## src/rtl/receiver_if.sv

```systemverilog
// receiver_if: bundle between the serial receiver and its line/CPU-side driver
//   master: drives en, baud, rx, rd, clrerr; observes dout, count, empty, full, busy, overrun, ferr
//   slave : the receiver itself
interface receiver_if #(parameter int DEPTH = 4);
   logic en;
   logic [7:0] baud;
   logic rx;
   logic rd;
   logic clrerr;
   logic [7:0] dout;
   logic [$clog2(DEPTH):0] count;
   logic empty;
   logic full;
   logic busy;
   logic overrun;
   logic ferr;
   modport master (output en, baud, rx, rd, clrerr,
                   input dout, count, empty, full, busy, overrun, ferr);
   modport slave (input en, baud, rx, rd, clrerr,
                  output dout, count, empty, full, busy, overrun, ferr);
endinterface

```

## src/rtl/receiver.sv

```systemverilog
// receiver: 8N1 serial receiver with a first-word-fall-through byte FIFO
//   clk, reset   : rising-edge clock, synchronous active-high reset
//   bus (slave)  : en/baud/rx/rd/clrerr in; dout/count/empty/full/busy/overrun/ferr out
module receiver #(parameter int DEPTH = 4) (
   input logic clk,
   input logic reset,
   receiver_if.slave bus
);
   localparam int AW = $clog2(DEPTH);
   localparam logic [AW:0] FULLV = (AW+1)'(DEPTH);
   localparam logic [1:0] IDLE = 2'd0, START = 2'd1, DATA = 2'd2, STOP = 2'd3;
   logic [1:0] state;
   logic s1, rxs, hist;
   logic [7:0] cnt, sh;
   logic [2:0] idx;
   logic [7:0] mem [DEPTH];
   logic [AW-1:0] wp, rp;
   logic [AW:0] fill;
   logic at_half, at_full, push, frame_err, pop, wr;
   always_comb begin
      at_half = cnt == (bus.baud >> 1);
      at_full = cnt == bus.baud;
      push = bus.en && state == STOP && at_full && rxs;
      frame_err = bus.en && state == STOP && at_full && !rxs;
      pop = bus.rd && fill != '0;
      wr = push && (fill != FULLV || pop);
   end
   // reset loads the line as idle-high so leaving reset never looks like a start edge
   always_ff @(posedge clk) begin
      if (reset) {s1, rxs, hist} <= '1;
      else begin
         s1 <= bus.rx;
         rxs <= s1;
         hist <= rxs;
      end
   end
   // edge detection in IDLE means a held break cannot retrigger after its framing error
   always_ff @(posedge clk) begin
      if (reset) begin
         state <= IDLE;
         cnt <= '0;
         idx <= '0;
         sh <= '0;
      end else if (!bus.en) state <= IDLE;
      else case (state)
         IDLE: if (hist && !rxs) begin
            state <= START;
            cnt <= '0;
         end
         START: if (at_half) begin
            state <= rxs ? IDLE : DATA;
            cnt <= '0;
            idx <= '0;
         end else cnt <= cnt + 8'd1;
         DATA: if (at_full) begin
            sh <= {rxs, sh[7:1]};
            cnt <= '0;
            idx <= idx + 3'd1;
            if (idx == 3'd7) state <= STOP;
         end else cnt <= cnt + 8'd1;
         default: if (at_full) state <= IDLE;
         else cnt <= cnt + 8'd1;
      endcase
   end
   always_ff @(posedge clk) begin
      if (wr) mem[wp] <= sh;
   end
   // when full, a simultaneous pop frees the head slot that wp now points at
   always_ff @(posedge clk) begin
      if (reset) begin
         wp <= '0;
         rp <= '0;
         fill <= '0;
      end else begin
         if (wr) wp <= wp + AW'(1);
         if (pop) rp <= rp + AW'(1);
         fill <= fill + (AW+1)'(wr) - (AW+1)'(pop);
      end
   end
   // set events take priority over clrerr on the same edge
   always_ff @(posedge clk) begin
      if (reset) begin
         bus.overrun <= 1'b0;
         bus.ferr <= 1'b0;
      end else begin
         bus.overrun <= (push && !wr) || (bus.overrun && !bus.clrerr);
         bus.ferr <= frame_err || (bus.ferr && !bus.clrerr);
      end
   end
   assign bus.dout = fill == '0 ? 8'h00 : mem[rp];
   assign bus.count = fill;
   assign bus.empty = fill == '0;
   assign bus.full = fill == FULLV;
   assign bus.busy = state != IDLE;
endmodule

```

## src/flat_wrapper.sv

```systemverilog
// flat-port wrapper written by rule: the top's interface ports become plain ports
module receiver_flat 
#(parameter int DEPTH = 4)
  (clk, reset, bus_en, bus_baud, bus_rx, bus_rd, bus_clrerr, bus_dout, bus_count, bus_empty, bus_full, bus_busy, bus_overrun, bus_ferr);
  receiver_if #(.DEPTH(DEPTH)) bus_i ();
  input logic clk;
  input logic reset;
  input wire logic [$bits(bus_i.en)-1:0] bus_en;
  input wire logic [$bits(bus_i.baud)-1:0] bus_baud;
  input wire logic [$bits(bus_i.rx)-1:0] bus_rx;
  input wire logic [$bits(bus_i.rd)-1:0] bus_rd;
  input wire logic [$bits(bus_i.clrerr)-1:0] bus_clrerr;
  output wire logic [$bits(bus_i.dout)-1:0] bus_dout;
  output wire logic [$bits(bus_i.count)-1:0] bus_count;
  output wire logic [$bits(bus_i.empty)-1:0] bus_empty;
  output wire logic [$bits(bus_i.full)-1:0] bus_full;
  output wire logic [$bits(bus_i.busy)-1:0] bus_busy;
  output wire logic [$bits(bus_i.overrun)-1:0] bus_overrun;
  output wire logic [$bits(bus_i.ferr)-1:0] bus_ferr;
  assign bus_i.en = bus_en;
  assign bus_i.baud = bus_baud;
  assign bus_i.rx = bus_rx;
  assign bus_i.rd = bus_rd;
  assign bus_i.clrerr = bus_clrerr;
  assign bus_dout = bus_i.dout;
  assign bus_count = bus_i.count;
  assign bus_empty = bus_i.empty;
  assign bus_full = bus_i.full;
  assign bus_busy = bus_i.busy;
  assign bus_overrun = bus_i.overrun;
  assign bus_ferr = bus_i.ferr;
  receiver #(.DEPTH(DEPTH)) u_core (.clk(clk), .reset(reset), .bus(bus_i));
endmodule
```

## config.mk

```make
export PLATFORM = asap7
export DESIGN_NAME = receiver_flat
export DESIGN_NICKNAME = d
export VERILOG_FILES = /design/src/rtl/receiver_if.sv /design/src/rtl/receiver.sv /design/src/flat_wrapper.sv
export SDC_FILE = /design/constraint.sdc
export NUM_CORES = 1
export LEC_CHECK = 0
export BUFFER_PORTS_ARGS = -buffer_cell BUFx2_ASAP7_75t_R
export CAP_MARGIN = 15
export CORE_MARGIN = 2
export CORE_UTILIZATION = 60
export CORNER = BC
export DETAILED_ROUTE_END_ITERATION = 12
export GPL_ROUTABILITY_DRIVEN = 0
export HOLD_SLACK_MARGIN = 2.0
export MAX_ROUTING_LAYER = M5
export PLACE_DENSITY = 0.8
export SLEW_MARGIN = 0
export SYNTH_ARGS = -nofsm -noshare
export SYNTH_HDL_FRONTEND = slang
export SYNTH_SLANG_ARGS = --single-unit
```

## constraint.sdc

```tcl
# times in ps, capacitances in fF
create_clock -name clk -period 750 [get_ports clk]
set_clock_uncertainty 5 [all_clocks]
set_input_delay 75 -clock clk [delete_from_list [all_inputs] [get_ports clk]]
set_output_delay 75 -clock clk [all_outputs]
set_load 3 [all_outputs]
```

==> results of run 1 <==
through the flow:
stage | util (%) | hold slack, ps | instance area (sq um) | total power, W | cells
after global placement | 64.5 | 26.1 | 52.4 | 0.000271 | 464
after global routing | 66.5 | 26.6 | 54.1 | 0.000372 | 478
final | 66.5 | 24.3 | 54.1 | 0.000361 | 478
after detailed placement | 64.5 | 26.4 | 52.4 | 0.000272 | 464
after floorplan | - | 25.4 | 50.8 | 0.000244 | 393
after CTS | 66.5 | 24.5 | 54.1 | 0.000363 | 478
how the worst max path moves through the flow:
stage	end	startpoint	slack [ps]
finish	bus_dout[6]	register	422
global route	bus_dout[5]	register	412
CTS	bus_dout[5]	register	421
detailed placement	u_core.mem[0][0]	bus_baud[6]	427
global placement	u_core.mem[3][0]	bus_baud[6]	430
floorplan	u_core.bus.count[2]	bus_baud[6]	463
worst max-delay path: cells and delay by family (launching register included):
| kind | cells | cell delay [ps] |
|---|---|---|
| AO/OA/AOI/OAI | 2 | 69 |
| flip-flops | 1 | 109 |
| buffers and inverters | 1 | 16 |
cells by family (layout without fill, tap and decap cells):
group / count (synthesis) / after routing
AO/OA/AOI/OAI: 93 / 93
XOR/XNOR: 23 / 23
adder cells (fa/ha/maj): 1 / 1
buffers and inverters: 72 / 91
flip-flops: 67 / 67
AND/OR/NAND/NOR: 137 / 137
Yosys cell counts, drive strengths merged:
cell    number
AO31         1
OR4          6
DFFHQN      67
OA21        43
AND3        11
OR2          4
OR5          1
FA           1
OAI21        2
AND4        13
AOI21       11
NAND3        1
AO21         5
AND5         2
AND2        20
XOR2         7
NAND2       61
NOR3         3
OA211       27
INV         48
AO32         4
NOR2         7
OR3          8
BUF         24
XNOR2       16
power by group:
part / internal (W) / switching, W
clock: 0.0000505 / 0.0000461
sequential: 0.000142 / 0.00000989
combinational: 0.0000634 / 0.0000488
total: 0.000256 / 0.000105
per-layer routing:
layer  global-route usage, %  vias up  share of wire [%]
M1                         -     1332                  -
M7                         -        -                  0
M4                      1.90       26                7.7
M5                      2.25        0                3.6
M3                      10.7      153                 46
M2                      12.7     1722                 42
M6                         -        0                  0
area by class of cell:
cell class              count  share of cell area [%]
flip-flops and latches     67                    36.1
well taps                  66                    3.56
repair buffers             29                    3.91
multi-input cells         254                    49.5
inverters                  48                    3.88
clock buffers              14                    3.02
state kept, by name, indices dropped and copies added, names as in the netlist, 2 cells and up, named ones only:
register / flops
u_core.wp: 2
u_core.state: 2
u_core.sh: 8
u_core.idx: 3
u_core.rp: 2
u_core.mem: 32
u_core.bus.count: 3
u_core.cnt: 8
==> summary.md, run 1 <==
| Metric | Value |
|---|---|
| Critical Path AT | 248 ps |
| Reg-to-reg endpoint | u_core.mem[0][0] |
| Die height | between 10 and 15 um |
| Detail Route Antenna Nets | 0 |
| TritonRoute pass-1 iters | 2 |
| CTS Buf Count | 9 |
| Port bufs | 29 |
| Antenna cells | 0 |
| F_max | 3.05 GHz |
| Final WL | just over 800 um |
| PwrDens | roughly 6700 nW/um^2 |
| Starting Density | a little over three fifths |
| Clk pin slew, worst setup/hold paths | ~24 ps |
| FP Rows | 33 |
| Reg2reg start | u_core.cnt[3] |
| CP Data Required Time | ~670 ps |
| Slowest-stage cell, CP | DFFHQNx1 |
| Sequential-to-total area share from yosys stat | approximately 38% |
| Fin crit period | about 330 ps |
| CTS root buf | BUFx2 |
| Worst hold path depth | 1 |
| Mapped cell area | around 50 sq um |
| Critical-path maximum fanout | 32 |
| Synthesized Nets | 408 |
| M2 WL | 341 um |
| Ys Warns | 1 |
| Cts hold-fix bufs | 0 |
| Final hold violations | 0 |
| Post-CTS Setup Bufs | 0 |
| Post-Synthesis Cells | between 300 and 400 |
| Die ar. | roughly 170 sq um |
| Max cap viols | 0 |
| Total grt overflow | 0 |
| Synthesis-stage register bit count | between 60 and 70 |
| Most common cell after layout, fill and taps aside | DFFHQNx1 |
| WL M3 | roughly 370 um |
| Setup TNS | 0 ps |
| Synth Area per Inst | 0.129 sq um |
| Startpoint types | register |
| Share of cells above drive strength 1 | between 30% and 40% |
| H-tree lvl count | 3 |
| Worst hold start | u_core.s1 |
| Top cells by area, synth | DFFHQNx1 38%, NAND2x1 10%, OA21x2 8.6% |
| Status | complete, no violations |
| DR WL M4 | around 62 um |
| First-pass GRT wire length | approximately 1.3 mm |
| Crit path kind | reg -> out |
| Slew Limit Headroom | between 40% and 50% |
| Reg2Reg Depth | 6 |
| CP endpoint kind | output port |
| Adder-cell share of the synthesized area | less than 1% |
| Final net count | 424 |
| Simple-Gate Fraction of Synth Area | between 20% and 30% |
| Vias post-DR | between 3k and 4k |
| Post-DR wirelength/cell | ~1.7 um |
| DP Worst Slack | roughly 430 ps |
| Hold WC Path Type | reg -> reg |
| Remaining DRCs | 0 |
| XOR/XNOR Fraction of Synth Area | under 10% |
| Commonest cells after routing, fill and taps aside | 67 x DFFHQNx1, 61 x NAND2x1, 48 x INVx1, 43 x OA21x2, 39 x BUFx2 |
| Final Setup Violations | 0 |
| Core ar. | slightly above 80 sq um |
| Clk buf depth | 2 |
| Largest family of logic cells by synthesized area | simple AND/OR/NAND/NOR gates |
| Initial DRC Count | slightly below 100 |
| RSZ-0062 raised after global routing | false |
| Leakage | about 36 nW |
| Netlist cell types | 30 |
| Die span in x | 13.2 um |
| Yosys top cell area share | ~38% |
| GRT Overall Usage | 7.35% |
| Tightest Pin Transition | 191 ps |
| Worst reg2reg setup slack | approximately 460 ps |
| Worst path max stage delay | around 110 ps |
| HPWL Detailed | a little under 600 um |
| Maximum vdd drop | 2.27 mV |
| Worst skew pair latency | 45 ps |
| Fillers | 459 |
| Vias per cell | 6.76 |
| Sequential Area | between 15 and 20 sq um |
| Largest net degree at the start of global routing | 33 |
| Clock tree from TritonCTS | done |
| Multi-input combinational cell area | roughly 27 sq um |
| Compound-Gate Fraction of Synth Area | 20.1% |
| Final worst-path cycle share | between 40% and 50% |
| Resize count post-CTS | 0 |
| Vias in the first global route | ~2.9k |
| Min-Delay Endpoint | u_core.rxs |
| Fin worst setup slack | 422 ps |
| IO Count | 30 |
| CTS sink cnt | between 60 and 70 |
| Layout area overhead | 6.40% |
| CP cell instances | OA211x2 > OA21x2 > BUFx2 |
| Post-synth top area cell | DFFHQNx1 |
| Fin. max-slew vios | 0 |
Note: power is estimated with default switching activity, not from simulation.
==> inputs of run 2 (changes only) <==
==> constraint.sdc (replaced) <==
# times in ps, capacitances in fF
create_clock -name clk -period 310 [get_ports clk]
set_clock_uncertainty 5 [all_clocks]
set_input_delay 31 -clock clk [delete_from_list [all_inputs] [get_ports clk]]
set_output_delay 31 -clock clk [all_outputs]
set_load 3 [all_outputs]
==> run 2 against run 1 <==
Design area grew 1.5%. Clock power increased by 130%. Total power is 140% higher. Sequential power grew 140%. Die area did not move. Register-to-register slack worse by 430 ps. Core utilization up 1.0 points. Largest cell class unchanged.
==> summary.md, run 2 (synthesized netlist as in run 1, its figures left out) <==
| Metric | Value |
|---|---|
| DP Area | 53.1 sq um (was 52.4 sq um) |
| Maximum vdd drop | 4.91 mV (was 2.27 mV) |
| Layout area overhead | 8.03% (was 6.40%) |
| Fin. max-slew vios | 0 (unchanged) |
| Critical Path AT | 308 ps (was 248 ps) |
| Die ar. | 174 sq um (unchanged) |
| Crit path kind | reg -> reg (was reg -> out) |
| H-tree lvl count | 3 (unchanged) |
| Hold WC Path Type | in -> reg (was reg -> reg) |
| Setup TNS | 0 ps (unchanged) |
| Initial DRC Count | 117 (was 98) |
| Final WL | 827 um (was 806 um) |
| CP endpoint kind | register (was output port) |
| Slew Limit Headroom | 63.9% (was 40.4%) |
| Max reg flops | 32 (unchanged) |
| Commonest cells after routing, fill and taps aside | 67 x DFFHQNx1, 61 x NAND2x1, 48 x INVx1, 43 x OA21x2, 42 x BUFx2 (was 67 x DFFHQNx1, 61 x NAND2x1, 48 x INVx1, 43 x OA21x2, 39 x BUFx2) |
| Critical-path maximum fanout | 6 (was 32) |
| Biggest register | u_core.mem (unchanged) |
| IO Count | 30 (unchanged) |
| M3 Use GR | 11.2% (was 10.7%) |
| Final worst-path cycle share | 88.7% |
| Post-layout util | 67.5% (was 66.5%) |
| CTS sink cnt | 67 (unchanged) |
| Regs by FF count | u_core.mem: 32 flops, u_core.cnt: 8 flops, u_core.sh: 8 flops (unchanged) |
| Largest net degree at the start of global routing | 33 (unchanged) |
| CP Data Required Time | 343 ps (was 670 ps) |
| Leakage | 37.0 nW (was 35.9 nW) |
| Total grt overflow | 0 (unchanged) |
| Worst skew pair latency | 46 ps (was 45 ps) |
| Status | complete, no violations (unchanged) |
| Port bufs | 29 (unchanged) |
| Tightest Pin Transition | 116 ps (was 191 ps) |
| Clk buf depth | 2 (unchanged) |
| Final Setup Violations | 0 (unchanged) |
| Vias post-DR | 3228 (was 3233) |
| Final net count | 435 (was 424) |
| Clk pin slew, worst setup/hold paths | 24 ps (about the same) |
| HPWL Detailed | 593 um (was 585 um) |
| GRT busiest layer | M2 (unchanged) |
| Antenna cells | 0 (unchanged) |
| Startpoint types | register (unchanged) |
| CTS root buf | BUFx2 (unchanged) |
| TritonRoute pass-1 iters | 2 (unchanged) |
| Die height | 13.2 um (unchanged) |
| Die span in x | 13.2 um (unchanged) |
| CTS Buf Count | 9 (unchanged) |
| Starting Density | 62.5% (unchanged) |
| Share of cells above drive strength 1 | 40.0% (was 38.3%) |
| M2 Use GR | 12.7% (about the same) |
| RSZ-0062 raised after global routing | false (unchanged) |
| First-pass GRT wire length | 1.34 mm (was 1.33 mm) |
| WL M3 | 387 um (was 372 um) |
| Fin crit period | approximately 280 ps |
| M2 WL | 351 um (was 341 um) |
| Final hold violations | 0 (unchanged) |
| Post-route cell area | 54.9 sq um (was 54.1 sq um) |
| PwrDens | 15900 nW/um^2 (was 6670 nW/um^2) |
| Vias in the first global route | 2982 (was 2942) |
| Most common cell after layout, fill and taps aside | DFFHQNx1 (unchanged) |
| F_max | 3.64 GHz |
| Detail Route Antenna Nets | 0 (unchanged) |
| GRT Overall Usage | 7.47% (was 7.35%) |
| Post-DR wirelength/cell | 1.69 um (about the same) |
| GR Layer Usage M4 | 1.79% (was 1.90%) |
| Core ar. | 81.3 sq um (unchanged) |
| Max cap viols | 0 (unchanged) |
| Vias per cell | 6.60 (was 6.76) |
| DR WL M4 | 59 um (was 62 um) |
| Clock tree from TritonCTS | done (unchanged) |
| Remaining DRCs | 0 (unchanged) |
| FP Rows | 33 (unchanged) |
-- run 2: worst max-delay path, cell delays in order, from the launching register on --
cell      delay [ps]
DFFHQNx1          55
XNOR2x2           30
OR4x1             33
OR5x1             52
NOR2x1            16
FAx1              17
XNOR2x2           25
XNOR2x2           20
AND2x2            14
-- run 2: cell type report --
type                    count  area [sq um]
clock buffers              14          1.56
fillers                   421          26.4
inverters                  48          2.10
multi-input cells         254          26.8
flip-flops and latches     67          19.5
well taps                  66          1.92
repair buffers             40          3.02
-- run 2: layer usage --
layer / vias to the layer above / part of all wire (%)
M4: 27 / 7.1
M3: 120 / 47
M1: 1355 / -
M2: 1726 / 42
M5: 0 / 3.4
M7: - / 0
M6: 0 / 0
-- run 2: through the flow --
stage,power (W),setup WS (ps),cells,hold slack (ps)
after CTS,0.000879,35.4,488,2.65
after global routing,0.000901,28.2,489,5.44
final,0.000873,34.9,489,6.56
after detailed placement,0.000667,32.6,471,26.1
after floorplan,0.000591,45.7,393,25.4
after global placement,0.000665,37.9,471,25.8
-- run 2: report_power, final --
part	internal (W)	switching [W]	total, W
clock	0.000112	0.000113	0.000224
combinational	0.000159	0.000129	0.000288
sequential	0.000343	0.0000177	0.000361
total	0.000614	0.000259	0.000873
-- run 2: path summary, 6_finish.rpt --
kind | slack, ps | endpoint | depth (start not counted) | startpoint
setup / recovery | 35 | u_core.bus.count[2] | 8 | u_core.cnt[3]
setup reg to reg | 35 | u_core.bus.count[2] | 8 | u_core.cnt[3]
hold reg to reg | 25 | u_core.rxs | 1 | u_core.s1
hold / removal | 7 | u_core.idx[2] | 3 | reset
-- run 2: timing repair --
| action | CTS | global route |
|---|---|---|
| hold endpoints to repair | 6 | 1 |
| setup buffers | 0 | 0 |
| hold buffers | 3 | 1 |
| resized for setup | 0 | 0 |
==> inputs of run 3 (changes only) <==
--- a/config.mk
+++ b/config.mk
@@ -7,6 +7,7 @@
 export LEC_CHECK = 0
 export BUFFER_PORTS_ARGS = -buffer_cell BUFx2_ASAP7_75t_R
 export CAP_MARGIN = 15
+export CORE_ASPECT_RATIO = 0.7
 export CORE_MARGIN = 2
 export CORE_UTILIZATION = 60
 export CORNER = BC
==> constraint.sdc (replaced) <==
# times in ps, capacitances in fF
create_clock -name clk -period 310 [get_ports clk]
set_clock_uncertainty 5 [all_clocks]
set_input_delay 15.5 -clock clk [delete_from_list [all_inputs] [get_ports clk]]
set_output_delay 15.5 -clock clk [all_outputs]
set_load 3 [all_outputs]
==> run 3 against run 2 <==
Register-to-register slack hardly changed. Sequential share of layout area decreased by 0.23 points. Non-clock buffer count increased by 6. Sequential power about the same. Cell count fell by 0.82%. Hold slack got worse by 0.35 ps. Maximum frequency increased by 0.50%. Total power up 3.7%. Routed wire length up 7.9%. Clock power grew 12%. Clock-buffer cell count is 2 higher. Sequential cell count unchanged. Critical path type unchanged. Critical endpoint unchanged. Highest routed layer unchanged.
==> summary.md, run 3 (synthesized netlist as in run 1, its figures left out) <==
| Metric | Value |
|---|---|
| Status | complete, no violations (unchanged) |
| Tightest Pin Transition | 115 ps (was 116 ps) |
| PwrDens | 16400 nW/um^2 (was 15900 nW/um^2) |
| Crit path kind | reg -> reg (unchanged) |
| Final net count | 441 (was 435) |
| F_max | 3.65 GHz (was 3.64 GHz) |
| Die height | 11.7 um (was 13.2 um) |
| CTS Buf Count | 9 (unchanged) |
| Reg2reg start | u_core.cnt[3] (unchanged) |
| TritonRoute pass-1 iters | 2 (unchanged) |
| GRT Overall Usage | 8.27% (was 7.47%) |
| Die span in x | 15 um (was 13.2 um) |
| Slew Limit Headroom | 64.1% (was 63.9%) |
| RSZ-0062 raised after global routing | false (unchanged) |
| Worst hold path depth | 5 (was 3) |
| Port bufs | 29 (unchanged) |
| CTS sink cnt | 67 (unchanged) |
| CP Data Required Time | 344 ps (was 343 ps) |
| Clk buf depth | 2 (unchanged) |
| Critical Path AT | 307 ps (was 308 ps) |
| Post-CTS Setup Bufs | 0 (unchanged) |
| Vias post-DR | 3422 (was 3228) |
| Die ar. | 176 sq um (was 174 sq um) |
| Vias per cell | 7.06 (was 6.60) |
| Detail Route Antenna Nets | 0 (unchanged) |
| Post-DR wirelength/cell | 1.84 um (was 1.69 um) |
| Fin worst setup slack | 36.3 ps (was 34.9 ps) |
| Biggest register | u_core.mem (unchanged) |
| CTS root buf | BUFx4 (was BUFx2) |
| Commonest cells after routing, fill and taps aside | 67 x DFFHQNx1, 61 x NAND2x1, 48 x INVx1, 43 x OA21x2, 42 x BUFx2 (unchanged) |
| Clk pin slew, worst setup/hold paths | 16 ps (was 24 ps) |
| Worst hold start | bus_clrerr (was reset) |
| Final WL | 892 um (was 827 um) |
| DP Worst Slack | 33.2 ps (was 32.6 ps) |
| Reg-to-reg endpoint | u_core.bus.count[2] (unchanged) |
| Leakage | 37.5 nW (was 37.0 nW) |
| Min-Delay Endpoint | u_core.bus.ferr (was u_core.idx[2]) |
| Hold WC Path Type | in -> reg (unchanged) |
| Setup TNS | 0 ps (unchanged) |
| Critical-path maximum fanout | 6 (unchanged) |
| Starting Density | 63.9% (was 62.5%) |
| Layout area overhead | 8.75% (was 8.03%) |
| Worst skew pair latency | 46 ps (about the same) |
| Max reg flops | 32 (unchanged) |
| HPWL Detailed | 645 um (was 593 um) |
| H-tree lvl count | 3 (unchanged) |
| Antenna cells | 0 (unchanged) |
| FP Rows | 27 (was 33) |
| Fin. max-slew vios | 0 (unchanged) |
| Regs by FF count | u_core.mem: 32 flops, u_core.cnt: 8 flops, u_core.sh: 8 flops (unchanged) |
| CP endpoint kind | register (unchanged) |
| CP Launch Point | u_core.cnt[3] (unchanged) |
| Initial DRC Count | 98 (was 117) |
| Remaining DRCs | 0 (unchanged) |
| Max cap viols | 0 (unchanged) |
| Share of cells above drive strength 1 | 41.1% (was 40.0%) |
| Final hold violations | 0 (unchanged) |
| Most common cell after layout, fill and taps aside | DFFHQNx1 (unchanged) |
| Largest net degree at the start of global routing | 33 (unchanged) |
| Total grt overflow | 0 (unchanged) |
| Clock tree from TritonCTS | done (unchanged) |
| IO Count | 30 (unchanged) |
| Final Setup Violations | 0 (unchanged) |
| Vias in the first global route | 3089 (was 2982) |
| Final worst-path cycle share | 88.3% (was 88.7%) |
| Fin crit period | 274 ps (was 275 ps) |
| Startpoint types | register (unchanged) |
| Worst reg2reg setup slack | 36 ps (was 35 ps) |
| Reg2Reg Depth | 8 (unchanged) |
| Core ar. | 79.5 sq um (was 81.3 sq um) |
| First-pass GRT wire length | 1.46 mm (was 1.34 mm) |
| Maximum vdd drop | 7.84 mV (was 4.91 mV) |
run 3: changes by cell type in the layout (fill, tap and decap cells not counted), sizes merged:
cell	change
BUF	+8
run 3: what timing repair did:
item,in CTS,in global routing
resized for setup,0,0
hold endpoints to repair,10,1
hold buffers,9,1
setup endpoints to repair,0,0
run 3: report_power, final:
part / internal [W] / leakage [nW] / switching [W] / total [W]
combinational: 0.000160 / 26.5 / 0.000132 / 0.000291
clock: 0.000140 / 1.45 / 0.000111 / 0.000251
sequential: 0.000345 / 9.62 / 0.0000175 / 0.000362
run 3: how the worst max path moves through the flow:
stage | endpoint | cells past startpoint | slack, ps
finish | u_core.bus.count[2] | 8 | 36
global route | u_core.bus.count[2] | 8 | 28
CTS | u_core.bus.count[2] | 8 | 38
detailed placement | u_core.bus.count[2] | 8 | 33
global placement | u_core.bus.count[2] | 8 | 37
floorplan | u_core.bus.count[2] | 9 | 46
run 3: cell type report:
cell class                      instances  area, sq um
Inverter                               48         2.10
Clock buffer                           16         1.84
Multi-Input combinational cell        254         26.8
Timing Repair Buffer                   46         3.46
Fill cell                             398         24.2
Sequential cell                        67         19.5
Tap cell                               54         1.57
run 3: layer usage:
metal / wire, um / vias up / track usage [%]
M2: 394 / 1815 / 16.3
M5: 23 / 0 / 1.87
M3: 372 / 208 / 10.5
M7: 0 / - / -
M6: 0 / 0 / -
M1: - / 1369 / -
M4: 101 / 30 / 2.55
run 3: per-stage QoR:
stage | cell area, sq um | total power (W) | hold slack [ps] | utilization [%] | instances
2_1_floorplan | 50.8 | 0.000591 | 15.1 | - | 393
3_3_place_gp | 52.7 | 0.000665 | 25.9 | 66.3 | 459
3_5_place_dp | 52.7 | 0.000667 | 26.0 | 66.3 | 459
4_1_cts | 55.2 | 0.000910 | 2.15 | 69.4 | 484
5_1_grt | 55.3 | 0.000933 | 5.59 | 69.5 | 485
6_report | 55.3 | 0.000905 | 6.21 | 69.5 | 485
run 3: worst max-delay path: stages, from the launching register on:
cell,delay [ps]
DFFHQNx1,54
XNOR2x2,30
OR4x1,33
OR5x1,52
NOR2x1,16
FAx1,16
XNOR2x2,25
XNOR2x2,20
AND2x2,14
